The PDK used here is ASAP7 with modified .lib files: the timing, capacitance and power values were changed, while the .lef, .gds and wire RC files are unchanged. All results below are for the modified .lib, and differ from what the original PDK gives.

--- src/rtl/sensor_packet_rx_if.sv ---
// rtl/sensor_packet_rx_if.sv - decoded count / frame status bundle out of sensor_packet_rx
//
// Signals:
//   count_valid  one-cycle strobe, count_tx/count_index/count_value are new
//   count_tx     transmitter index (letter - 'A') of the current line
//   count_index  receiver index within the line, 0..kRxCount-1
//   count_value  decoded 16-bit receiver count
//   frame_ok     one-cycle strobe, a complete well-formed line ended
//   frame_err    one-cycle strobe, malformed line or UART framing error
// Modports: master drives the bundle (the receiver), slave consumes it.
interface sensor_packet_rx_if;
    logic        count_valid;
    logic [3:0]  count_tx;
    logic [4:0]  count_index;
    logic [15:0] count_value;
    logic        frame_ok;
    logic        frame_err;

    modport master (
        output count_valid, count_tx, count_index, count_value, frame_ok, frame_err
    );

    modport slave (
        input count_valid, count_tx, count_index, count_value, frame_ok, frame_err
    );
endinterface

--- src/rtl/sensor_packet_rx.sv ---
// rtl/sensor_packet_rx.sv - 8-N-1 UART receiver plus ASCII hex line parser for sensor counts
//
// Ports:
//   clk     single clock, rising edge
//   rst_n   asynchronous active-low reset
//   rxd     asynchronous serial line, idle level set by kSerialInvert
//   rx_out  sensor_packet_rx_if.master: count strobe/fields, frame_ok, frame_err
//
// A line is one transmitter letter, kRxCount groups of kRxTimerNybbles lowercase
// hex digits, then '\n'. Counts are emitted as soon as their last digit arrives,
// so a consumer must drop the counts of a line that ends in frame_err.
module sensor_packet_rx #(
    parameter int kClockHz        = 25_000_000,
    parameter int kBitClocks      = 28,
    parameter bit kSerialInvert   = 1'b1,
    parameter int kTxCount        = 12,
    parameter int kRxCount        = 20,
    parameter int kRxTimerNybbles = 4
) (
    input  logic               clk,
    input  logic               rst_n,
    input  logic               rxd,
    sensor_packet_rx_if.master rx_out
);

    localparam int CW   = $clog2(kBitClocks);
    localparam int HALF = kBitClocks / 2;
    localparam int VW   = 4 * kRxTimerNybbles;
    localparam int DW   = $clog2(kRxTimerNybbles);
    localparam logic [7:0] LF = 8'h0a;

    // Mid-bit sampling needs a few clocks per bit to land near the bit centre.
    if (kBitClocks < 4 || kClockHz < kBitClocks) begin : g_bad_timing
        $error("sensor_packet_rx: kBitClocks out of range for kClockHz");
    end

    typedef enum logic [1:0] {U_IDLE, U_START, U_DATA, U_STOP} uart_state_t;
    typedef enum logic [1:0] {P_IDLE, P_HEX, P_EXPECT_NL, P_RESYNC} parse_state_t;

    // ---------------- registers ----------------
    logic          sync1, sync2, line_prev;
    uart_state_t   u_state, u_nxt;
    logic [CW-1:0] bit_cnt, bit_cnt_nxt;
    logic [2:0]    bit_idx, bit_idx_nxt;
    logic [7:0]    shreg, shreg_nxt;
    logic [7:0]    byte_data, byte_data_nxt;
    logic          byte_valid, byte_valid_nxt;
    logic          byte_err, byte_err_nxt;

    parse_state_t  p_state, p_nxt;
    logic [DW-1:0] digit_cnt, digit_cnt_nxt;
    logic [4:0]    idx_cnt, idx_cnt_nxt;
    logic [VW-1:0] acc, acc_nxt;

    logic          cv_q, cv_nxt;
    logic          ok_q, ok_nxt;
    logic          err_q, err_nxt;
    logic [3:0]    tx_q, tx_nxt;
    logic [4:0]    index_q, index_nxt;
    logic [VW-1:0] value_q, value_nxt;

    // Logical line level: 1 = idle/mark after polarity correction.
    logic line;
    assign line = sync2 ^ kSerialInvert;

    // ---------------- byte classification ----------------
    logic          is_letter, is_hex;
    logic [3:0]    nyb;
    logic [VW-1:0] acc_shift;

    always_comb begin
        is_letter = (int'(byte_data) >= 32'h41) && (int'(byte_data) < 32'h41 + kTxCount);
        is_hex    = ((byte_data >= 8'h30) && (byte_data <= 8'h39)) ||
                    ((byte_data >= 8'h61) && (byte_data <= 8'h66));
        // '0'..'9' carry their value in the low nybble; 'a'..'f' are 0x61.. so +9.
        nyb       = (byte_data <= 8'h39) ? byte_data[3:0] : byte_data[3:0] + 4'd9;
        acc_shift = {acc[VW-5:0], nyb};
    end

    // ---------------- next-state logic ----------------
    always_comb begin
        u_nxt          = u_state;
        bit_cnt_nxt    = bit_cnt;
        bit_idx_nxt    = bit_idx;
        shreg_nxt      = shreg;
        byte_data_nxt  = byte_data;
        byte_valid_nxt = 1'b0;
        byte_err_nxt   = 1'b0;

        p_nxt          = p_state;
        digit_cnt_nxt  = digit_cnt;
        idx_cnt_nxt    = idx_cnt;
        acc_nxt        = acc;
        cv_nxt         = 1'b0;
        ok_nxt         = 1'b0;
        err_nxt        = 1'b0;
        tx_nxt         = tx_q;
        index_nxt      = index_q;
        value_nxt      = value_q;

        // UART: edge-triggered start so a stuck-low line after a bad stop bit
        // cannot retrigger; the stop sample returns straight to U_IDLE so the
        // next start edge half a bit later is caught with no idle gap.
        case (u_state)
            U_IDLE: begin
                if (line_prev && !line) begin
                    u_nxt       = U_START;
                    bit_cnt_nxt = '0;
                end
            end
            U_START: begin
                if (bit_cnt == CW'(HALF - 1)) begin
                    bit_cnt_nxt = '0;
                    bit_idx_nxt = '0;
                    u_nxt       = line ? U_IDLE : U_DATA;
                end else begin
                    bit_cnt_nxt = bit_cnt + 1'b1;
                end
            end
            U_DATA: begin
                if (bit_cnt == CW'(kBitClocks - 1)) begin
                    bit_cnt_nxt = '0;
                    shreg_nxt   = {line, shreg[7:1]};
                    bit_idx_nxt = bit_idx + 1'b1;
                    if (bit_idx == 3'd7) begin
                        u_nxt = U_STOP;
                    end
                end else begin
                    bit_cnt_nxt = bit_cnt + 1'b1;
                end
            end
            U_STOP: begin
                if (bit_cnt == CW'(kBitClocks - 1)) begin
                    bit_cnt_nxt = '0;
                    u_nxt       = U_IDLE;
                    if (line) begin
                        byte_valid_nxt = 1'b1;
                        byte_data_nxt  = shreg;
                    end else begin
                        byte_err_nxt = 1'b1;
                    end
                end else begin
                    bit_cnt_nxt = bit_cnt + 1'b1;
                end
            end
            default: u_nxt = U_IDLE;
        endcase

        // Parser: consumes the byte strobes registered by the UART above.
        if (byte_err) begin
            // Framing errors while already resyncing are part of the same bad line.
            err_nxt = (p_state != P_RESYNC);
            p_nxt   = P_RESYNC;
        end else if (byte_valid) begin
            case (p_state)
                P_IDLE: begin
                    if (is_letter) begin
                        tx_nxt        = byte_data[3:0] - 4'd1;
                        digit_cnt_nxt = '0;
                        idx_cnt_nxt   = '0;
                        acc_nxt       = '0;
                        p_nxt         = P_HEX;
                    end else if (byte_data != LF) begin
                        err_nxt = 1'b1;
                        p_nxt   = P_RESYNC;
                    end
                end
                P_HEX: begin
                    if (is_hex) begin
                        acc_nxt       = acc_shift;
                        digit_cnt_nxt = digit_cnt + 1'b1;
                        if (digit_cnt == DW'(kRxTimerNybbles - 1)) begin
                            digit_cnt_nxt = '0;
                            cv_nxt        = 1'b1;
                            value_nxt     = acc_shift;
                            index_nxt     = idx_cnt;
                            idx_cnt_nxt   = idx_cnt + 1'b1;
                            if (idx_cnt == 5'(kRxCount - 1)) begin
                                p_nxt = P_EXPECT_NL;
                            end
                        end
                    end else begin
                        err_nxt = 1'b1;
                        p_nxt   = P_RESYNC;
                    end
                end
                P_EXPECT_NL: begin
                    if (byte_data == LF) begin
                        ok_nxt = 1'b1;
                        p_nxt  = P_IDLE;
                    end else begin
                        err_nxt = 1'b1;
                        p_nxt   = P_RESYNC;
                    end
                end
                P_RESYNC: begin
                    if (byte_data == LF) begin
                        p_nxt = P_IDLE;
                    end
                end
                default: p_nxt = P_IDLE;
            endcase
        end
    end

    // ---------------- state registers ----------------
    always_ff @(posedge clk or negedge rst_n) begin
        if (!rst_n) begin
            sync1      <= ~kSerialInvert;
            sync2      <= ~kSerialInvert;
            line_prev  <= 1'b1;
            u_state    <= U_IDLE;
            bit_cnt    <= '0;
            bit_idx    <= '0;
            shreg      <= '0;
            byte_data  <= '0;
            byte_valid <= 1'b0;
            byte_err   <= 1'b0;
            p_state    <= P_IDLE;
            digit_cnt  <= '0;
            idx_cnt    <= '0;
            acc        <= '0;
            cv_q       <= 1'b0;
            ok_q       <= 1'b0;
            err_q      <= 1'b0;
            tx_q       <= '0;
            index_q    <= '0;
            value_q    <= '0;
        end else begin
            sync1      <= rxd;
            sync2      <= sync1;
            line_prev  <= line;
            u_state    <= u_nxt;
            bit_cnt    <= bit_cnt_nxt;
            bit_idx    <= bit_idx_nxt;
            shreg      <= shreg_nxt;
            byte_data  <= byte_data_nxt;
            byte_valid <= byte_valid_nxt;
            byte_err   <= byte_err_nxt;
            p_state    <= p_nxt;
            digit_cnt  <= digit_cnt_nxt;
            idx_cnt    <= idx_cnt_nxt;
            acc        <= acc_nxt;
            cv_q       <= cv_nxt;
            ok_q       <= ok_nxt;
            err_q      <= err_nxt;
            tx_q       <= tx_nxt;
            index_q    <= index_nxt;
            value_q    <= value_nxt;
        end
    end

    assign rx_out.count_valid = cv_q;
    assign rx_out.count_tx    = tx_q;
    assign rx_out.count_index = index_q;
    assign rx_out.count_value = value_q;
    assign rx_out.frame_ok    = ok_q;
    assign rx_out.frame_err   = err_q;

endmodule

--- src/flat_wrapper.sv ---
// flat-port wrapper written by rule: the top's interface ports become plain ports
module sensor_packet_rx_flat 
#(
    parameter int kClockHz        = 25_000_000,
    parameter int kBitClocks      = 28,
    parameter bit kSerialInvert   = 1'b1,
    parameter int kTxCount        = 12,
    parameter int kRxCount        = 20,
    parameter int kRxTimerNybbles = 4
)
  (clk, rst_n, rxd, rx_out_count_valid, rx_out_count_tx, rx_out_count_index, rx_out_count_value, rx_out_frame_ok, rx_out_frame_err);
  sensor_packet_rx_if rx_out_i ();
  input  logic clk;
  input  logic rst_n;
  input  logic rxd;
  output wire logic [$bits(rx_out_i.count_valid)-1:0] rx_out_count_valid;
  output wire logic [$bits(rx_out_i.count_tx)-1:0] rx_out_count_tx;
  output wire logic [$bits(rx_out_i.count_index)-1:0] rx_out_count_index;
  output wire logic [$bits(rx_out_i.count_value)-1:0] rx_out_count_value;
  output wire logic [$bits(rx_out_i.frame_ok)-1:0] rx_out_frame_ok;
  output wire logic [$bits(rx_out_i.frame_err)-1:0] rx_out_frame_err;
  assign rx_out_count_valid = rx_out_i.count_valid;
  assign rx_out_count_tx = rx_out_i.count_tx;
  assign rx_out_count_index = rx_out_i.count_index;
  assign rx_out_count_value = rx_out_i.count_value;
  assign rx_out_frame_ok = rx_out_i.frame_ok;
  assign rx_out_frame_err = rx_out_i.frame_err;
  sensor_packet_rx #(.kClockHz(kClockHz), .kBitClocks(kBitClocks), .kSerialInvert(kSerialInvert), .kTxCount(kTxCount), .kRxCount(kRxCount), .kRxTimerNybbles(kRxTimerNybbles)) u_core (.clk(clk), .rst_n(rst_n), .rxd(rxd), .rx_out(rx_out_i));
endmodule
--- config.mk ---
export PLATFORM = asap7
export DESIGN_NAME = sensor_packet_rx_flat
export DESIGN_NICKNAME = d
export VERILOG_FILES = /design/src/rtl/sensor_packet_rx_if.sv /design/src/rtl/sensor_packet_rx.sv /design/src/flat_wrapper.sv
export SDC_FILE = /design/constraint.sdc
export NUM_CORES = 1
export LEC_CHECK = 0
export BUFFER_PORTS_ARGS = -buffer_cell BUFx4_ASAP7_75t_R
export CAP_MARGIN = 10
export CORE_MARGIN = 2.5
export CORE_UTILIZATION = 30
export CORNER = TC
export CTS_BUF_LIST = BUFx8_ASAP7_75t_R
export DETAILED_ROUTE_END_ITERATION = 10
export PLACE_DENSITY_LB_ADDON = 0.08
export REMOVE_ABC_BUFFERS = 1
export SYNTH_ARGS = -nofsm -noshare
export SYNTH_HDL_FRONTEND = slang
export SYNTH_SLANG_ARGS = --single-unit
export TC_NLDM_LIB_FILES = /design/modified/asap7sc7p5t_AO_RVT_TT_nldm_211120.lib /design/modified/asap7sc7p5t_INVBUF_RVT_TT_nldm_220122.lib /design/modified/asap7sc7p5t_OA_RVT_TT_nldm_211120.lib /design/modified/asap7sc7p5t_SIMPLE_RVT_TT_nldm_211120.lib /design/modified/asap7sc7p5t_SEQ_RVT_TT_nldm_220123.lib
--- constraint.sdc ---
# times in ps, capacitances in fF
create_clock -name clk -period 574 [get_ports clk]
set_input_delay 0 -clock clk [delete_from_list [all_inputs] [get_ports clk]]
set_output_delay 0 -clock clk [all_outputs]
set_load 5 [all_outputs]
--- asap7_excerpts/config.mk ---
# Excerpt of asap7/config.mk
# The design's config.mk overrides what is set with ?=.
export DONT_USE_CELLS          = *x1p*_ASAP7* *xp*_ASAP7*
export DONT_USE_CELLS          += SDF* ICG*
export IO_PLACER_H             ?= M4
export IO_PLACER_V             ?= M5
export MIN_ROUTING_LAYER       ?= M2
export MIN_CLK_ROUTING_LAYER   ?= M4
export MAX_ROUTING_LAYER       ?= M7
--- asap7_excerpts/tech.lef ---
# Excerpt of asap7/lef/asap7_tech_1x_201209.lef
LAYER M1
  TYPE ROUTING ;
  DIRECTION VERTICAL ;
  PITCH 0.036 ;
  WIDTH 0.018 ;
END M1
LAYER M2
  TYPE ROUTING ;
  DIRECTION HORIZONTAL ;
  WIDTH 0.018 ;
  PITCH 0.045 0.036 ;
END M2
LAYER M3
  TYPE ROUTING ;
  DIRECTION VERTICAL ;
  PITCH 0.036 ;
  WIDTH 0.018 ;
END M3
LAYER M4
  TYPE ROUTING ;
  DIRECTION HORIZONTAL ;
  PITCH 0.048 ;
  WIDTH 0.024 ;
END M4
LAYER M5
  TYPE ROUTING ;
  DIRECTION VERTICAL ;
  PITCH 0.048 ;
  WIDTH 0.024 ;
END M5
LAYER M6
  TYPE ROUTING ;
  DIRECTION HORIZONTAL ;
  PITCH 0.064 ;
  WIDTH 0.032 ;
END M6
LAYER M7
  TYPE ROUTING ;
  DIRECTION VERTICAL ;
  PITCH 0.064 ;
  WIDTH 0.032 ;
  TYPE ROUTING ;
  DIRECTION VERTICAL ;
END M7
# Excerpt of asap7/lef/asap7sc7p5t_28_R_1x_220121a.lef
SITE asap7sc7p5t
  CLASS CORE ;
  SIZE 0.054 BY 0.270 ;
END asap7sc7p5t
--- asap7_excerpts/setRC.tcl ---
# Excerpt of asap7/setRC.tcl
# kohm/um and fF/um, for estimates until the routed wires are extracted.
set_layer_rc -layer M2 -resistance 4.62311E-02 -capacitance 1.84542E-01
set_layer_rc -layer M3 -resistance 3.63251E-02 -capacitance 1.53955E-01
set_layer_rc -layer M4 -resistance 2.03083E-02 -capacitance 1.89434E-01
set_layer_rc -layer M5 -resistance 1.93005E-02 -capacitance 1.71593E-01
set_layer_rc -layer M6 -resistance 1.18619E-02 -capacitance 1.76146E-01
set_layer_rc -layer M7 -resistance 1.25311E-02 -capacitance 1.47030E-01
set_wire_rc -signal -resistance 3.23151E-02 -capacitance 1.73323E-01
set_wire_rc -clock -resistance 5.13971E-02 -capacitance 1.44549E-01
--- asap7_excerpts/modified/cells.lib ---
/* modified .lib (not the original values) */
/* An excerpt, not the whole library; the values are the modified ones that the flow read. Cells:
   for some kinds of gate, the type with the most instances after synthesis (run 1). It also covers
   part of the worst setup path after layout (run 1). Some of that path's arcs have their delay
   table, with only the index points near the path's slews and loads. Where several tables fit an
   arc's edges, the slowest sets its delay; tables that set no delay on this path are left out.
   Further tables are examples, with their first few index points only. Units and nominal
   conditions, the same in each file, are given once. Everything else is left out. */
/* /design/modified/asap7sc7p5t_AO_RVT_TT_nldm_211120.lib (modified) */
library (asap7sc7p5t_AO_RVT_TT_nldm_211120) {
  delay_model : table_lookup;
  capacitive_load_unit (1,ff);
  leakage_power_unit : "1pW";
  time_unit : "1ps";
  voltage_unit : "1V";
  nom_voltage : 0.7;
  lu_table_template (delay_template_7x7_x1) {
    variable_1 : input_net_transition;
    variable_2 : total_output_net_capacitance;
  }
  cell (AO21x1_ASAP7_75t_R) {
    area : 0.08748;
    leakage_power () {
      value : 67.9465;
    }
    pin (Y) {
      direction : output;
      function : "(A1 * A2) + (B)";
      timing () {
        related_pin : "A1";
        timing_sense : positive_unate;
        timing_type : combinational;
        cell_rise (delay_template_7x7_x1) {
          index_1 ("5, 10");
          index_2 ("0.72, 1.44");
          values ( \
            "31.301, 37.4446", \
            "33.3809, 39.5215" \
          );
        }
      }
    }
    pin (A1) {
      direction : input;
      capacitance : 0.650549;
      rise_capacitance : 0.650549;
      fall_capacitance : 0.64055;
    }
    pin (A2) {
      direction : input;
      capacitance : 0.666923;
      rise_capacitance : 0.666923;
      fall_capacitance : 0.666444;
    }
    pin (B) {
      direction : input;
      capacitance : 0.667762;
      rise_capacitance : 0.660477;
      fall_capacitance : 0.667762;
    }
  }
}
/* /design/modified/asap7sc7p5t_INVBUF_RVT_TT_nldm_220122.lib (modified) */
library (asap7sc7p5t_INVBUF_RVT_TT_nldm_211120) {
  lu_table_template (delay_template_7x7_x1) {
    variable_1 : input_net_transition;
    variable_2 : total_output_net_capacitance;
  }
  cell (BUFx2_ASAP7_75t_R) {
    area : 0.0729;
    leakage_power () {
      value : 167.804;
    }
    pin (Y) {
      direction : output;
      function : "A";
      timing () {
        related_pin : "A";
        timing_sense : positive_unate;
        timing_type : combinational;
        cell_rise (delay_template_7x7_x1) {
          index_1 ("5, 10, 20");
          index_2 ("1.44, 2.88");
          values ( \
            "22.2808, 26.6431", \
            "24.6197, 28.8903", \
            "28.87, 33.1695" \
          );
        }
      }
    }
    pin (A) {
      direction : input;
      capacitance : 0.769362;
      rise_capacitance : 0.769362;
      fall_capacitance : 0.769291;
    }
  }
  cell (INVx1_ASAP7_75t_R) {
    area : 0.04374;
    leakage_power () {
      value : 37.3459;
    }
    pin (Y) {
      direction : output;
      function : "!A";
      timing () {
        related_pin : "A";
        timing_sense : negative_unate;
        timing_type : combinational;
        cell_fall (delay_template_7x7_x1) {
          index_1 ("40, 80, 160, 320");
          index_2 ("0.72, 1.44, 2.88, 5.76, 11.52, 23.04");
          values ( \
            "19.3727, 26.021, 35.8915, 51.1715, 78.3363, 132.465", \
            "25.342, 34.6281, 48.467, 68.828, 99.3329, 153.531", \
            "32.877, 45.6088, 64.7736, 93.0433, 134.509, 196.357", \
            "41.7668, 59.1284, 85.5342, 124.579, 182.03, 266.345" \
          );
        }
      }
    }
    pin (A) {
      direction : input;
      capacitance : 0.657124;
      rise_capacitance : 0.657124;
      fall_capacitance : 0.656826;
    }
  }
}
/* /design/modified/asap7sc7p5t_OA_RVT_TT_nldm_211120.lib (modified) */
library (asap7sc7p5t_OA_RVT_TT_nldm_211120) {
  lu_table_template (delay_template_7x7_x1) {
    variable_1 : input_net_transition;
    variable_2 : total_output_net_capacitance;
  }
  power_lut_template (power_template_7x7_x1) {
    variable_1 : input_transition_time;
    variable_2 : total_output_net_capacitance;
  }
  cell (OA21x2_ASAP7_75t_R) {
    area : 0.10206;
    leakage_power () {
      value : 204.495;
    }
    pin (Y) {
      direction : output;
      function : "(A1 * B) + (A2 * B)";
      timing () {
        related_pin : "B";
        timing_sense : positive_unate;
        timing_type : combinational;
        when : "(A1 * !A2)";
        cell_rise (delay_template_7x7_x1) {
          index_1 ("20, 40, 80");
          index_2 ("1.44, 2.88");
          values ( \
            "49.2032, 56.3599", \
            "57.1256, 64.3693", \
            "69.0158, 76.4566" \
          );
        }
      }
      internal_power () {
        related_pin : "B";
        when : "(!A1 * A2)";
        rise_power (power_template_7x7_x1) {
          index_1 ("5, 10");
          index_2 ("1.44, 2.88, 5.76");
          values ( \
            "0.144171, 0.151138, 0.158206", \
            "0.141097, 0.147854, 0.155103" \
          );
        }
      }
    }
    pin (A1) {
      direction : input;
      capacitance : 0.538043;
      rise_capacitance : 0.530731;
      fall_capacitance : 0.538043;
    }
    pin (A2) {
      direction : input;
      capacitance : 0.567344;
      rise_capacitance : 0.566406;
      fall_capacitance : 0.567344;
    }
    pin (B) {
      direction : input;
      capacitance : 0.555474;
      rise_capacitance : 0.555474;
      fall_capacitance : 0.548158;
    }
  }
}
/* /design/modified/asap7sc7p5t_SIMPLE_RVT_TT_nldm_211120.lib (modified) */
library (asap7sc7p5t_SIMPLE_RVT_TT_nldm_211120) {
  lu_table_template (delay_template_7x7_x1) {
    variable_1 : input_net_transition;
    variable_2 : total_output_net_capacitance;
  }
  power_lut_template (power_template_7x7_x1) {
    variable_1 : input_transition_time;
    variable_2 : total_output_net_capacitance;
  }
  cell (AND3x1_ASAP7_75t_R) {
    area : 0.08748;
    leakage_power () {
      value : 97.7372;
    }
    pin (Y) {
      direction : output;
      function : "(A * B * C)";
    }
    pin (A) {
      direction : input;
      capacitance : 0.62514;
      rise_capacitance : 0.624448;
      fall_capacitance : 0.62514;
    }
    pin (B) {
      direction : input;
      capacitance : 0.586196;
      rise_capacitance : 0.586196;
      fall_capacitance : 0.573567;
    }
    pin (C) {
      direction : input;
      capacitance : 0.585427;
      rise_capacitance : 0.585427;
      fall_capacitance : 0.571634;
    }
  }
  cell (AND4x1_ASAP7_75t_R) {
    area : 0.10206;
    pin (Y) {
      direction : output;
      function : "(A * B * C * D)";
      timing () {
        related_pin : "A";
        timing_sense : positive_unate;
        timing_type : combinational;
        cell_fall (delay_template_7x7_x1) {
          index_1 ("20, 40, 80");
          index_2 ("2.88, 5.76, 11.52");
          values ( \
            "33.2496, 44.9119, 68.0916", \
            "39.4016, 51.1574, 74.3063", \
            "47.6437, 59.5175, 82.8473" \
          );
        }
      }
    }
    pin (A) {
      direction : input;
      capacitance : 0.630297;
      rise_capacitance : 0.629071;
      fall_capacitance : 0.630297;
    }
    pin (B) {
      direction : input;
      capacitance : 0.585672;
      rise_capacitance : 0.585672;
      fall_capacitance : 0.573639;
    }
    pin (C) {
      direction : input;
      capacitance : 0.582262;
      rise_capacitance : 0.582262;
      fall_capacitance : 0.568255;
    }
    pin (D) {
      direction : input;
      capacitance : 0.601846;
      rise_capacitance : 0.601846;
      fall_capacitance : 0.58809;
    }
  }
  cell (NAND2x1_ASAP7_75t_R) {
    area : 0.08748;
    leakage_power () {
      value : 54.7413;
    }
    pin (Y) {
      direction : output;
      function : "(!A) + (!B)";
      internal_power () {
        related_pin : "B";
        rise_power (power_template_7x7_x1) {
          index_1 ("5, 10, 20");
          index_2 ("0.72, 1.44");
          values ( \
            "0.164811, 0.171367", \
            "0.158327, 0.163464", \
            "0.151913, 0.155821" \
          );
        }
      }
    }
    pin (A) {
      direction : input;
      capacitance : 1.14861;
      rise_capacitance : 1.14861;
      fall_capacitance : 1.10661;
    }
    pin (B) {
      direction : input;
      capacitance : 1.14878;
      rise_capacitance : 1.14706;
      fall_capacitance : 1.14878;
    }
  }
  cell (NAND3x1_ASAP7_75t_R) {
    area : 0.16038;
    pin (Y) {
      direction : output;
      function : "(!A) + (!B) + (!C)";
      timing () {
        related_pin : "C";
        timing_sense : negative_unate;
        timing_type : combinational;
        cell_rise (delay_template_7x7_x1) {
          index_1 ("80, 160, 320");
          index_2 ("1.44, 2.88");
          values ( \
            "84.7253, 101.131", \
            "117.506, 140.801", \
            "167.672, 197.575" \
          );
        }
      }
    }
    pin (A) {
      direction : input;
      capacitance : 1.50055;
      rise_capacitance : 1.49929;
      fall_capacitance : 1.50055;
    }
    pin (B) {
      direction : input;
      capacitance : 1.46198;
      rise_capacitance : 1.46198;
      fall_capacitance : 1.40032;
    }
    pin (C) {
      direction : input;
      capacitance : 1.40128;
      rise_capacitance : 1.40128;
      fall_capacitance : 1.33379;
    }
  }
  cell (NOR2x1_ASAP7_75t_R) {
    area : 0.08748;
    leakage_power () {
      value : 76.3184;
    }
    pin (Y) {
      direction : output;
      function : "(!A * !B)";
      timing () {
        related_pin : "A";
        timing_sense : negative_unate;
        timing_type : combinational;
        cell_rise (delay_template_7x7_x1) {
          index_1 ("5, 10, 20");
          index_2 ("0.72, 1.44");
          values ( \
            "12.06, 15.7057", \
            "14.0138, 17.6883", \
            "17.1159, 21.2047" \
          );
        }
      }
    }
    pin (A) {
      direction : input;
      capacitance : 1.20163;
      rise_capacitance : 1.15649;
      fall_capacitance : 1.20163;
    }
    pin (B) {
      direction : input;
      capacitance : 1.22062;
      rise_capacitance : 1.22062;
      fall_capacitance : 1.21765;
    }
  }
  cell (OR3x1_ASAP7_75t_R) {
    area : 0.08748;
    leakage_power () {
      value : 64.2112;
    }
    pin (Y) {
      direction : output;
      function : "(A) + (B) + (C)";
      timing () {
        related_pin : "A";
        timing_sense : positive_unate;
        timing_type : combinational;
        cell_rise (delay_template_7x7_x1) {
          index_1 ("5, 10, 20");
          index_2 ("0.72, 1.44, 2.88");
          values ( \
            "14.7682, 18.1652, 24.6206", \
            "16.6282, 20.0187, 26.4844", \
            "19.8195, 23.2182, 29.6909" \
          );
        }
      }
    }
    pin (A) {
      direction : input;
      capacitance : 0.845858;
      rise_capacitance : 0.845858;
      fall_capacitance : 0.842859;
    }
    pin (B) {
      direction : input;
      capacitance : 0.790879;
      rise_capacitance : 0.774692;
      fall_capacitance : 0.790879;
    }
    pin (C) {
      direction : input;
      capacitance : 0.791288;
      rise_capacitance : 0.773591;
      fall_capacitance : 0.791288;
    }
  }
  cell (TIEHIx1_ASAP7_75t_R) {
    area : 0.04374;
    leakage_power () {
      value : 0.745308;
    }
    pin (H) {
      direction : output;
      function : "1";
    }
  }
  cell (XNOR2x2_ASAP7_75t_R) {
    area : 0.16038;
    leakage_power () {
      value : 238.902;
    }
    pin (Y) {
      direction : output;
      function : "(A * B) + (!A * !B)";
      timing () {
        related_pin : "A";
        timing_sense : positive_unate;
        timing_type : combinational;
        when : "B";
        cell_rise (delay_template_7x7_x1) {
          index_1 ("5, 10");
          index_2 ("1.44, 2.88, 5.76");
          values ( \
            "26.5895, 31.0768, 38.7831", \
            "27.9914, 32.4782, 40.1859" \
          );
        }
      }
    }
    pin (A) {
      direction : input;
      capacitance : 1.08937;
      rise_capacitance : 1.0846;
      fall_capacitance : 1.08937;
    }
    pin (B) {
      direction : input;
      capacitance : 1.05319;
      rise_capacitance : 1.05319;
      fall_capacitance : 0.936062;
    }
  }
}
/* /design/modified/asap7sc7p5t_SEQ_RVT_TT_nldm_220123.lib (modified) */
library (asap7sc7p5t_SEQ_RVT_TT_nldm_220123) {
  lu_table_template (delay_template_7x7) {
    variable_1 : input_net_transition;
    variable_2 : total_output_net_capacitance;
  }
  power_lut_template (passive_power_template_7x1) {
    variable_1 : input_transition_time;
  }
  cell (DFFASRHQNx1_ASAP7_75t_R) {
    area : 0.37908;
    leakage_power () {
      value : 196.217;
    }
    pin (QN) {
      direction : output;
      function : "IQN";
      timing () {
        related_pin : "CLK";
        timing_sense : non_unate;
        timing_type : rising_edge;
        cell_rise (delay_template_7x7) {
          index_1 ("10, 20, 40");
          index_2 ("2.88, 5.76");
          values ( \
            "74.738, 90.539", \
            "78.5052, 94.3006", \
            "84.7482, 100.548" \
          );
        }
      }
    }
    pin (CLK) {
      direction : input;
      capacitance : 0.666575;
      rise_capacitance : 0.666575;
      fall_capacitance : 0.663978;
      internal_power () {
        when : "(!D * !RESETN * !SETN * !QN)";
        rise_power (passive_power_template_7x1) {
          index_1 ("5, 10");
          values ( \
            "0.19759, 0.19544" \
          );
        }
      }
    }
    pin (D) {
      direction : input;
      capacitance : 0.808818;
      rise_capacitance : 0.808818;
      fall_capacitance : 0.804607;
    }
    pin (RESETN) {
      direction : input;
      capacitance : 1.0653;
      rise_capacitance : 1.0653;
      fall_capacitance : 1.06175;
    }
    pin (SETN) {
      direction : input;
      capacitance : 1.55441;
      rise_capacitance : 1.55123;
      fall_capacitance : 1.55441;
    }
    ff (IQN,IQNN) {
      clear : "!SETN";
      clocked_on : "CLK";
      next_state : "!D";
      preset : "!RESETN";
    }
  }
}
The following results are with the modified .lib, not the original.
; The excerpt's cells in the synthesized netlist (run 1)
[synth_cell_usage]
columns = cell, count, total_area_um2
row1 = DFFASRHQNx1, 80, 30.326
row2 = INVx1, 52, 2.274
row3 = NAND2x1, 34, 2.974
row4 = AO21x1, 29, 2.537
row5 = OA21x2, 27, 2.756
row6 = AND3x1, 23, 2.012
row7 = NOR2x1, 22, 1.925
row8 = OR3x1, 15, 1.312
row9 = BUFx2, 12, 0.875
row10 = AND4x1, 11, 1.123
row11 = XNOR2x2, 7, 1.123
row12 = NAND3x1, 2, 0.321
row13 = TIEHIx1, 1, 0.044
row14 = types not in the excerpt (18), 77, 8.865
row15 = total, 392, 58.466

; Cell delays on the worst setup path of the routed design (run 1)
; Loads are pin plus wire capacitance. Wire resistance can move a delay away from a plain table lookup.
[layout_path_start]
kind = register to register
launch_clock_arrival_ps = 80.2
[layout_arcs]
columns = cell, arc, edges, input_wire_delay_ps, in_slew_ps, fanout, output_load_fF, cell_delay_ps, out_arrival_ps
row1 = DFFASRHQNx1, CLK -> QN, rise -> rise, 0.0, 26.8, 6, 4.55, 89.6, 169.8
row2 = INVx1, A -> Y, rise -> fall, 0.2, 62.0, 3, 2.33, 38.1, 208.1
row3 = AND4x1, A -> Y, fall -> fall, 0.1, 44.2, 13, 10.71, 69.9, 278.1
row4 = NAND3x1, C -> Y, fall -> rise, 2.8, 101.0, 2, 1.61, 95.5, 376.3
row5 = INVx1, A -> Y, rise -> fall, 0.1, 93.0, 11, 8.55, 87.8, 464.2
row6 = NAND2x1, B -> Y, fall -> rise, 1.3, 114.9, 1, 0.68, 56.8, 522.3
row7 = OA21x2, B -> Y, rise -> rise, 0.1, 60.5, 1, 1.10, 61.5, 583.9
[layout_capture]
t_arrival_ps = 584.0
required_ps = 632.3
path_slack_ps = 48.3

The following results are with the modified .lib, not the original.
==> results of run 1 <==
==> critical path, cell delays in order, from the launching register on <==
cell and delay (ps):
DFFASRHQNx1 90, INVx1 38, AND4x1 70, NAND3x1 96, INVx1 88, NAND2x1 57, OA21x2 61
==> cells by family after synthesis <==
| logic type | count (synthesis) | share of synthesized area [%] |
|---|---|---|
| buf+inv | 73 | 7.082 |
| compound gates | 94 | 17.03 |
| flops | 80 | 51.87 |
| simple gates | 134 | 21.20 |
| other cells | 1 | 0.07481 |
| xor+xnor | 10 | 2.743 |
==> through the flow <==
step	cells	power, mW	utilization (%)	worst slack, ps
finish	617	0.3109	38.09	48.31
global route	617	0.3237	38.09	15.53
CTS	617	0.3143	38.09	45.78
detailed placement	592	0.1635	35.88	45.70
global placement	592	0.1629	35.88	51.00
floorplan	451	0.1498	-	-28.58
==> layer usage <==
metal | global-route usage (%) | wire length [µm] | up-vias | share of wire, %
M7 | 0 | 0 | - | 0
M6 | 0 | 0 | 0 | 0
M5 | 1.157 | 20 | 0 | 1.8
M4 | 1.020 | 48 | 28 | 4.4
M3 | 7.122 | 534 | 134 | 49
M2 | 8.817 | 488 | 2117 | 45
M1 | - | - | 1451 | -
==> state kept, by name, indices dropped and copies added, names as in the netlist <==
register / flops
u_core.acc: 12
u_core.bit_cnt: 5
u_core.bit_idx: 3
u_core.byte_data: 8
u_core.byte_err: 1
u_core.byte_valid: 1
u_core.digit_cnt: 2
u_core.idx_cnt: 5
u_core.line_prev: 1
u_core.p_state: 2
u_core.rx_out.count_index: 5
u_core.rx_out.count_tx: 4
u_core.rx_out.count_valid: 1
u_core.rx_out.count_value: 16
u_core.rx_out.frame_err: 1
u_core.rx_out.frame_ok: 1
u_core.shreg: 8
u_core.sync1: 1
u_core.sync2: 1
u_core.u_state: 2
==> path summary, 6_finish.rpt <==
path,startpoint,endpoint
max,u_core.u_state[1],u_core.byte_data[3]
max in group asynchronous,rst_n,u_core.sync2
min reg2reg,u_core.sync1,u_core.sync2
min in group clk,rxd,u_core.sync1
min,rst_n,u_core.line_prev
max reg2reg,u_core.u_state[1],u_core.byte_data[3]
==> final cells by class <==
class / count / area, µm²
Timing Repair Buffer: 50 / 4.957
Tap cell: 100 / 2.916
Clock inverter: 7 / 1.808
Clock buffer: 9 / 1.575
Multi-Input combinational cell: 238 / 23.95
Inverter: 53 / 2.333
Sequential cell: 80 / 30.33
Tie cell: 80 / 3.499
Fill cell: 927 / 116.0
==> power by group <==
| group | internal, mW | switching [mW] | total (mW) |
|---|---|---|---|
| Clock | 0.0577 | 0.0913 | 0.149 |
| Combinational | 0.0213 | 0.0424 | 0.0638 |
| Sequential | 0.0828 | 0.0153 | 0.0981 |
| Total | 0.162 | 0.149 | 0.311 |
==> placed cells by master, fill, tap and decap left out, types with 3 or more instances in the layout <==
cell          n
INVx1        52
OR4x1         3
BUFx2         8
AND3x1       23
AOI21x1      16
AO21x1       29
BUFx4        30
BUFx3         8
AND4x1       11
NOR2x1       22
OAI21x1      12
NAND2x1      34
OR3x1        15
AND2x2       12
BUFx6f        3
DFFASRHQNx1  80
BUFx8        10
XNOR2x2       7
XOR2x2        3
OA21x2       27
TIEHIx1      80
OR2x2         4
OA211x2       6
==> run_results.csv, run 1 <==
group,metric,value,unit
layout,syn2layout_area_growth,22.07,%
critical_path,cp_data_required_time,632,ps
power,p_leak,50.62,nW
logic_synthesis,yosysTopAreaCellShare,51.87,%
logic_synthesis,synth-seq-cells,80,
floorplan,die_w,18.96,µm
place,dp_hpwl,756.9,µm
critical_path,worstSetupEndpointType,"flop",
job,drv_cap,0,
critical_path,path_class,"flop to flop",
floorplan,io-pin-count,31,
layout,antenna_cells,0,
grt,grt_pass1_wl,1.748,mm
cts,cts_setup_buffers,0,
cts,path_clk_slew,27,ps
logic_synthesis,synth_top_flop_cell,"DFFASRHQNx1",
critical_path,worstRegToRegCells,6,
cts,numClockSinks,80,
timing,fin_hold_ws,19.79,ps
timing,final_hold_viol_count,0,
cts,holdBufCountCts,9,
logic_synthesis,yosysTopAreaCell,"DFFASRHQNx1",
critical_path,start_kind,"flop",
cts,cts-buffers-inserted,9,
power,power_density,4356,nW/µm²
timing,fmax,1.902,GHz
logic_synthesis,yosys_warnings,1,
routing,wl_per_cell,1.770,µm
logic_synthesis,synth_most_common_cell,"DFFASRHQNx1",
routing,drtPass1Iterations,2,
critical_path,worst-r2r-setup-slack,48,ps
routing,routed_wl,1.092,mm
grt,grt_pass1_vias,3331,
timing,fin_worst_skew,5.752,ps
floorplan,fp.coreArea,187.4,µm²
cts,clock_latency,82,ps
timing,post-route-min-period,525.7,ps
layout,drive_above_1_share,25.15,%
floorplan,initial_core_util,31.21,%
critical_path,worstPathArrival,584,ps
logic_synthesis,synth_cells,392,
critical_path,crit_fanout,13,
min_path,hp-class,"input pin to asynchronous set/reset pin",
logic_synthesis,synth_area_leaders,"DFFASRHQNx1, NAND2x1, OA21x2, AO21x1, INVx1",
cts,clk_path_buf_depth,2,
routing,avgViaCountPerCell,6.045,
timing,tightest_slew,167.6,ps
timing,grt_setup_unrepaired,"no",
cts,tritoncts,"built",
logic_synthesis,synthArstFlopShare,100.0,%
floorplan,design.die.area,359.5,µm²
layout,design_area,71.37,µm²
floorplan,rows,50,
timing,setup_tns,0,ps
logic_synthesis,yosys-top-cells-count,"DFFASRHQNx1, INVx1, NAND2x1, AO21x1, OA21x2",
grt,grt_start_max_net_pins,46,
timing,drv_slew,0,
place,io_buffers,30,
run_status,status,"finished, final reports clean",
routing,dr.first_iter.drc_count,66,
place,placed_area,67.23,µm²
routing,drc_errors,0,
layout,final_nets,515,
timing,finalSetupViolations,0,
logic_synthesis,ys_seq_area_share,51.87,%
cts,ctsRootBufferMaster,"BUFx8",
logic_synthesis,syn_area,58.47,µm²
timing,max-slew-margin-rel,47.62,%
grt,grtUsageTotal,3.719,%
routing,detail-route-antenna-nets,0,
logic_synthesis,yosysUniqueCellTypes,31,
routing,vias,3730,
place,gp_routability_congestion,0.5069,
power,vdd_ir_drop_max,1.405,mV
logic_synthesis,synth.avg_cell_area,0.1491,µm²
cts,htreeDepth,3,
grt,grt_overflow,0,
timing,finalCritPeriodShare,91.58,%
floorplan,fp.dieH,18.96,µm
Power figures use the tool's default switching activity.
==> run 2: changes to the inputs <==
--- a/config.mk
+++ b/config.mk
@@ -7,6 +7,8 @@
 export LEC_CHECK = 0
 export BUFFER_PORTS_ARGS = -buffer_cell BUFx4_ASAP7_75t_R
 export CAP_MARGIN = 10
+export CELL_PAD_IN_SITES_DETAIL_PLACEMENT = 1
+export CELL_PAD_IN_SITES_GLOBAL_PLACEMENT = 1
 export CORE_MARGIN = 2.5
 export CORE_UTILIZATION = 30
 export CORNER = TC
The following results are with the modified .lib, not the original.
==> run 2 against run 1 <==
Critical path depth unchanged. Critical endpoint is now u_core.idx_cnt[4]. Sequential power about the same. Worst setup slack got worse by 23 ps. Sequential cell count did not move. First-iteration DRC count fell by 21%. Die area unchanged. Via count increased by 0.83%. Clock-buffer cell count stayed put. Utilization fell by 0.63 points. Non-clock buffer count up 2. Register-to-register slack got worse by 23 ps.
==> run_results.csv, run 2 (synthesized netlist as in run 1, its figures left out) <==
group,metric,value,unit
place,placed_area,67.23,µm²
floorplan,fp.dieH,18.96,µm
cts,clk_path_buf_depth,2,
layout,syn2layout_area_growth,20.05,%
critical_path,max_stage_delay,114,ps
routing,vias,3761,
grt,grt_overflow,0,
layout,final_cell_mix,"DFFASRHQNx1, TIEHIx1, INVx1",
floorplan,io-pin-count,31,
floorplan,initial_core_util,31.21,%
routing,detail-route-antenna-nets,0,
power,total_power,0.2981,mW
layout,antenna_cells,0,
critical_path,cp_data_required_time,629,ps
layout,design_area,70.19,µm²
grt,grt_pass1_vias,3611,
job,drv_cap,0,
place,gp_routability_congestion,0.5129,
timing,tightest_slew,256.1,ps
cts,cts-buffers-inserted,9,
cts,numClockSinks,80,
cts,clock_latency,79,ps
routing,dr.first_iter.drc_count,52,
layout,final_nets,517,
cts,path_clk_slew,26,ps
critical_path,worstPathArrival,604,ps
floorplan,rows,50,
power,vdd_ir_drop_max,1.198,mV
grt,grtUsageTotal,3.983,%
routing,wl_m3,577,µm
routing,drtPass1Iterations,3,
layout,largest_reg_flops,16,
timing,fmax,1.823,GHz
routing,dr_wl_m4,40,µm
grt,grt_pass1_wl,1.871,mm
min_path,hp-class,"input pin to flop",
power,p_leak,49.87,nW
power,power_density,4248,nW/µm²
layout,drive_above_1_share,25.29,%
timing,grt_setup_unrepaired,"no",
place,io_buffers,30,
routing,routed_wl,1.162,mm
floorplan,design.die.area,359.5,µm²
critical_path,crit_family,"compound AO/OA/AOI/OAI gates",
routing,drc_errors,0,
routing,m2Wirelength,517,µm
timing,finalSetupViolations,0,
critical_path,cpMaxStageDelayCell,"DFFASRHQNx1",
routing,avgViaCountPerCell,6.086,
grt,grt_start_max_net_pins,31,
timing,max-slew-margin-rel,19.95,%
critical_path,worstSetupEndpointType,"flop",
routing,wl_per_cell,1.880,µm
place,dp_hpwl,825.6,µm
critical_path,path_class,"flop to flop",
run_status,status,"finished, final reports clean",
floorplan,fp.coreArea,187.4,µm²
timing,drv_slew,0,
critical_path,crit_fanout,14,
timing,fin_worst_skew,5.204,ps
floorplan,die_w,18.96,µm
cts,htreeDepth,3,
timing,finalCritPeriodShare,95.55,%
critical_path,crit_buf_inv,1,
timing,post-route-min-period,548.4,ps
critical_path,path_cells,"INVx2 > AO211x2 > OA211x2 > NOR3x1 > AO21x1 > NAND2x1",
timing,final_hold_viol_count,0,
critical_path,start_kind,"flop",
cts,ctsRootBufferMaster,"BUFx8",
cts,tritoncts,"built",
run 2: cell count changes in the layout (fill, tap and decap cells not counted), sizes merged:
cell,delta
INV,+3
BUF,+2
CKINVDC,-4
run 2: final timing paths:
path                                           from           endpoint  slack [ps]  cells past startpoint
worst min register to register         u_core.sync1       u_core.sync2          58                      1
worst max register to register  u_core.byte_data[1]  u_core.idx_cnt[4]          26                      6
worst max-delay path            u_core.byte_data[1]  u_core.idx_cnt[4]          26                      6
worst min-delay path                            rxd       u_core.sync1          26                      5
min in group asynchronous                     rst_n   u_core.line_prev          26                      5
max in group asynchronous                     rst_n  u_core.bit_cnt[4]         437                      5
run 2: power by group:
group,switching (mW),total [mW],internal [mW]
sequential,0.0152,0.0981,0.0829
clock,0.0815,0.136,0.0544
combinational,0.0430,0.0641,0.0210
total,0.140,0.298,0.158
run 2: per-layer routing:
metal	up-vias	share of wire, %	track usage (%)
M1	1454	-	-
M2	2190	44	9.112
M3	86	50	8.005
M4	31	3.4	0.9234
M5	0	2.3	1.278
M6	0	0	0
M7	-	0	0
run 2: metrics by stage:
| stage | std cells | util [%] | hold slack [ps] | setup TNS (ps) | setup slack, ps |
|---|---|---|---|---|---|
| 6_report | 618 | 37.46 | 25.76 | 0 | 25.56 |
| 5_1_grt | 618 | 37.46 | 24.77 | 0 | 7.604 |
| 4_1_cts | 618 | 37.46 | 22.83 | 0 | 24.78 |
| 3_5_place_dp | 594 | 35.88 | 19.39 | 0 | 31.37 |
| 3_3_place_gp | 594 | 35.88 | 19.16 | 0 | 32.66 |
| 2_1_floorplan | 451 | - | -29.87 | -302.8 | -28.58 |
run 2: repair_timing:
action                                 4_1_cts  5_1_grt
endpoints found under the hold margin       32        0
resized for setup                            0        0
setup buffers                                0        0
hold buffers                                 9        0
run 2: worst min-delay path: stages:
cell,delay [ps]
BUFx2,20
BUFx2,24
BUFx2,23
BUFx4,32
BUFx2,26
run 2: area by class of cell:
| class | count | area (µm²) |
|---|---|---|
| Fill cell | 1087 | 117.2 |
| Sequential cell | 80 | 30.33 |
| Multi-Input combinational cell | 238 | 23.95 |
| Timing Repair Buffer | 52 | 4.855 |
| Tie cell | 80 | 3.499 |
| Tap cell | 100 | 2.916 |
| Inverter | 53 | 2.333 |
| Clock buffer | 9 | 1.575 |
| Clock inverter | 6 | 0.7290 |
==> run 3: changes to the inputs <==
--- a/config.mk
+++ b/config.mk
@@ -12,7 +12,6 @@
 export CORE_MARGIN = 2.5
 export CORE_UTILIZATION = 30
 export CORNER = TC
-export CTS_BUF_LIST = BUFx8_ASAP7_75t_R
 export DETAILED_ROUTE_END_ITERATION = 10
 export PLACE_DENSITY_LB_ADDON = 0.08
 export REMOVE_ABC_BUFFERS = 1
The following results are with the modified .lib, not the original.
==> run 3 against run 2 <==
Highest routed layer unchanged. Hold slack worse by 21 ps. Worst setup slack worse by 3.7 ps. Clock skew is 2.6 ps higher. Critical endpoint unchanged. Sequential power is 0.4% lower.
==> run_results.csv, run 3 (synthesized netlist as in run 1, its figures left out) <==
group,metric,value,unit
floorplan,fp.dieH,18.96,µm
grt,grt_pass1_wl,1.852,mm
critical_path,path_cells,"INVx2 > AO211x2 > OA211x2 > NOR3x1 > AO21x1 > NAND2x1",
cts,ctsRootBufferMaster,"BUFx4",
routing,drtPass1Iterations,3,
layout,final_nets,516,
routing,detail-route-antenna-nets,0,
place,io_buffers,30,
cts,numClockSinks,80,
cts,clk_path_buf_depth,2,
grt,grt_pass1_vias,3600,
timing,finalSetupViolations,0,
place,dp_hpwl,825.6,µm
routing,drc_errors,0,
routing,wl_per_cell,1.854,µm
cts,cts-buffers-inserted,9,
timing,max-slew-margin-rel,50.35,%
layout,design_area,69.78,µm²
grt,grtUsageTotal,3.933,%
job,drv_cap,0,
timing,fmax,1.811,GHz
layout,final_cell_mix,"DFFASRHQNx1, TIEHIx1, INVx1",
critical_path,crit_cells,6,
grt,grt_overflow,0,
timing,fin_worst_skew,7.827,ps
floorplan,design.die.area,359.5,µm²
timing,tightest_slew,158.9,ps
critical_path,max_stage_delay,118,ps
timing,drv_slew,0,
critical_path,cpMaxStageDelayCell,"DFFASRHQNx1",
floorplan,die_w,18.96,µm
power,vdd_ir_drop_max,1.324,mV
floorplan,fp.coreArea,187.4,µm²
min_path,hp-class,"input pin to flop",
timing,final_hold_viol_count,0,
routing,vias,3745,
critical_path,crit_buf_inv,1,
critical_path,worstPathArrival,624,ps
layout,syn2layout_area_growth,19.35,%
critical_path,worstSetupEndpointType,"flop",
timing,post-route-min-period,552.2,ps
critical_path,crit_family,"compound AO/OA/AOI/OAI gates",
critical_path,path_class,"flop to flop",
floorplan,io-pin-count,31,
cts,path_clk_slew,42,ps
place,gp_routability_congestion,0.5129,
layout,largest_reg_flops,16,
floorplan,initial_core_util,31.21,%
routing,dr.first_iter.drc_count,53,
routing,avgViaCountPerCell,6.070,
run_status,status,"finished, final reports clean",
place,placed_area,67.23,µm²
layout,fillCellCount,1087,
grt,grt_start_max_net_pins,32,
cts,tritoncts,"built",
critical_path,cp_data_required_time,646,ps
routing,routed_wl,1.144,mm
floorplan,rows,50,
min_path,holdPathStages,5,
critical_path,crit_fanout,14,
timing,finalCritPeriodShare,96.20,%
layout,drive_above_1_share,25.15,%
power,p_leak,49.21,nW
critical_path,start_kind,"flop",
cts,clock_latency,96,ps
layout,antenna_cells,0,
timing,grt_setup_unrepaired,"no",
power,power_density,4030,nW/µm²
layout,postLayoutCoreUtil,37.25,%
critical_path,worstRegToRegCells,6,
cts,htreeDepth,3,
-- run 3: worst paths after layout --
kind	start	endpoint	slack [ps]
max	u_core.byte_data[1]	u_core.idx_cnt[4]	22
min	rxd	u_core.sync1	5
min in group asynchronous	rst_n	u_core.rx_out.count_index[3]	12
min reg2reg	u_core.sync1	u_core.sync2	57
max in group asynchronous	rst_n	u_core.line_prev	482
max reg2reg	u_core.byte_data[1]	u_core.idx_cnt[4]	22
-- run 3: worst register-to-register path, delay by kind of cell (launching register included) --
| family | cells | stage delay, ps |
|---|---|---|
| and+or+nand+nor | 2 | 117 |
| AOI/OAI and AO/OA | 3 | 244 |
| DFF | 1 | 118 |
| buffers and inverters | 1 | 51 |
-- run 3: power by group --
group          switching (mW)  total, mW  internal (mW)
Sequential             0.0152     0.0977         0.0824
Combinational          0.0429     0.0641         0.0212
Clock                  0.0782      0.119         0.0412
-- run 3: repair_timing --
action	4_1_cts	5_1_grt
setup endpoints to repair	0	0
hold buffers	8	0
setup buffers	0	0
endpoints found under the hold margin	32	0
-- run 3: per-stage QoR --
step / power [mW] / instances / setup WS [ps] / hold WS, ps / TNS [ps]
after floorplan: 0.1498 / 451 / -28.58 / -29.87 / -302.8
after global placement: 0.1632 / 594 / 32.66 / 19.16 / 0
after detailed placement: 0.1640 / 594 / 31.37 / 19.39 / 0
after CTS: 0.2858 / 617 / 20.77 / 0.2124 / 0
after global routing: 0.2953 / 617 / 3.217 / 0.5887 / 0
final: 0.2812 / 617 / 21.82 / 5.040 / 0
-- run 3: per-layer routing --
layer  GRT usage (%)  vias up  wire length [µm]
M1                 -     1452                 -
M2             8.976     2176               508
M3             7.874       89               572
M4            0.9234       28                37
M5             1.311        0                25
M6                 0        0                 0
M7                 0        -                 0
-- run 3: cell type report --
type	instances	area (µm²)	share of cell area, %
inverter	53	2.333	3.343
tap	100	2.916	4.179
multi-input combinational	238	23.95	34.33
tie	80	3.499	5.015
clock buffer	10	1.239	1.776
timing repair buffer	51	4.884	7.000
sequential	80	30.33	43.46
clock inverter	5	0.6269	0.8985
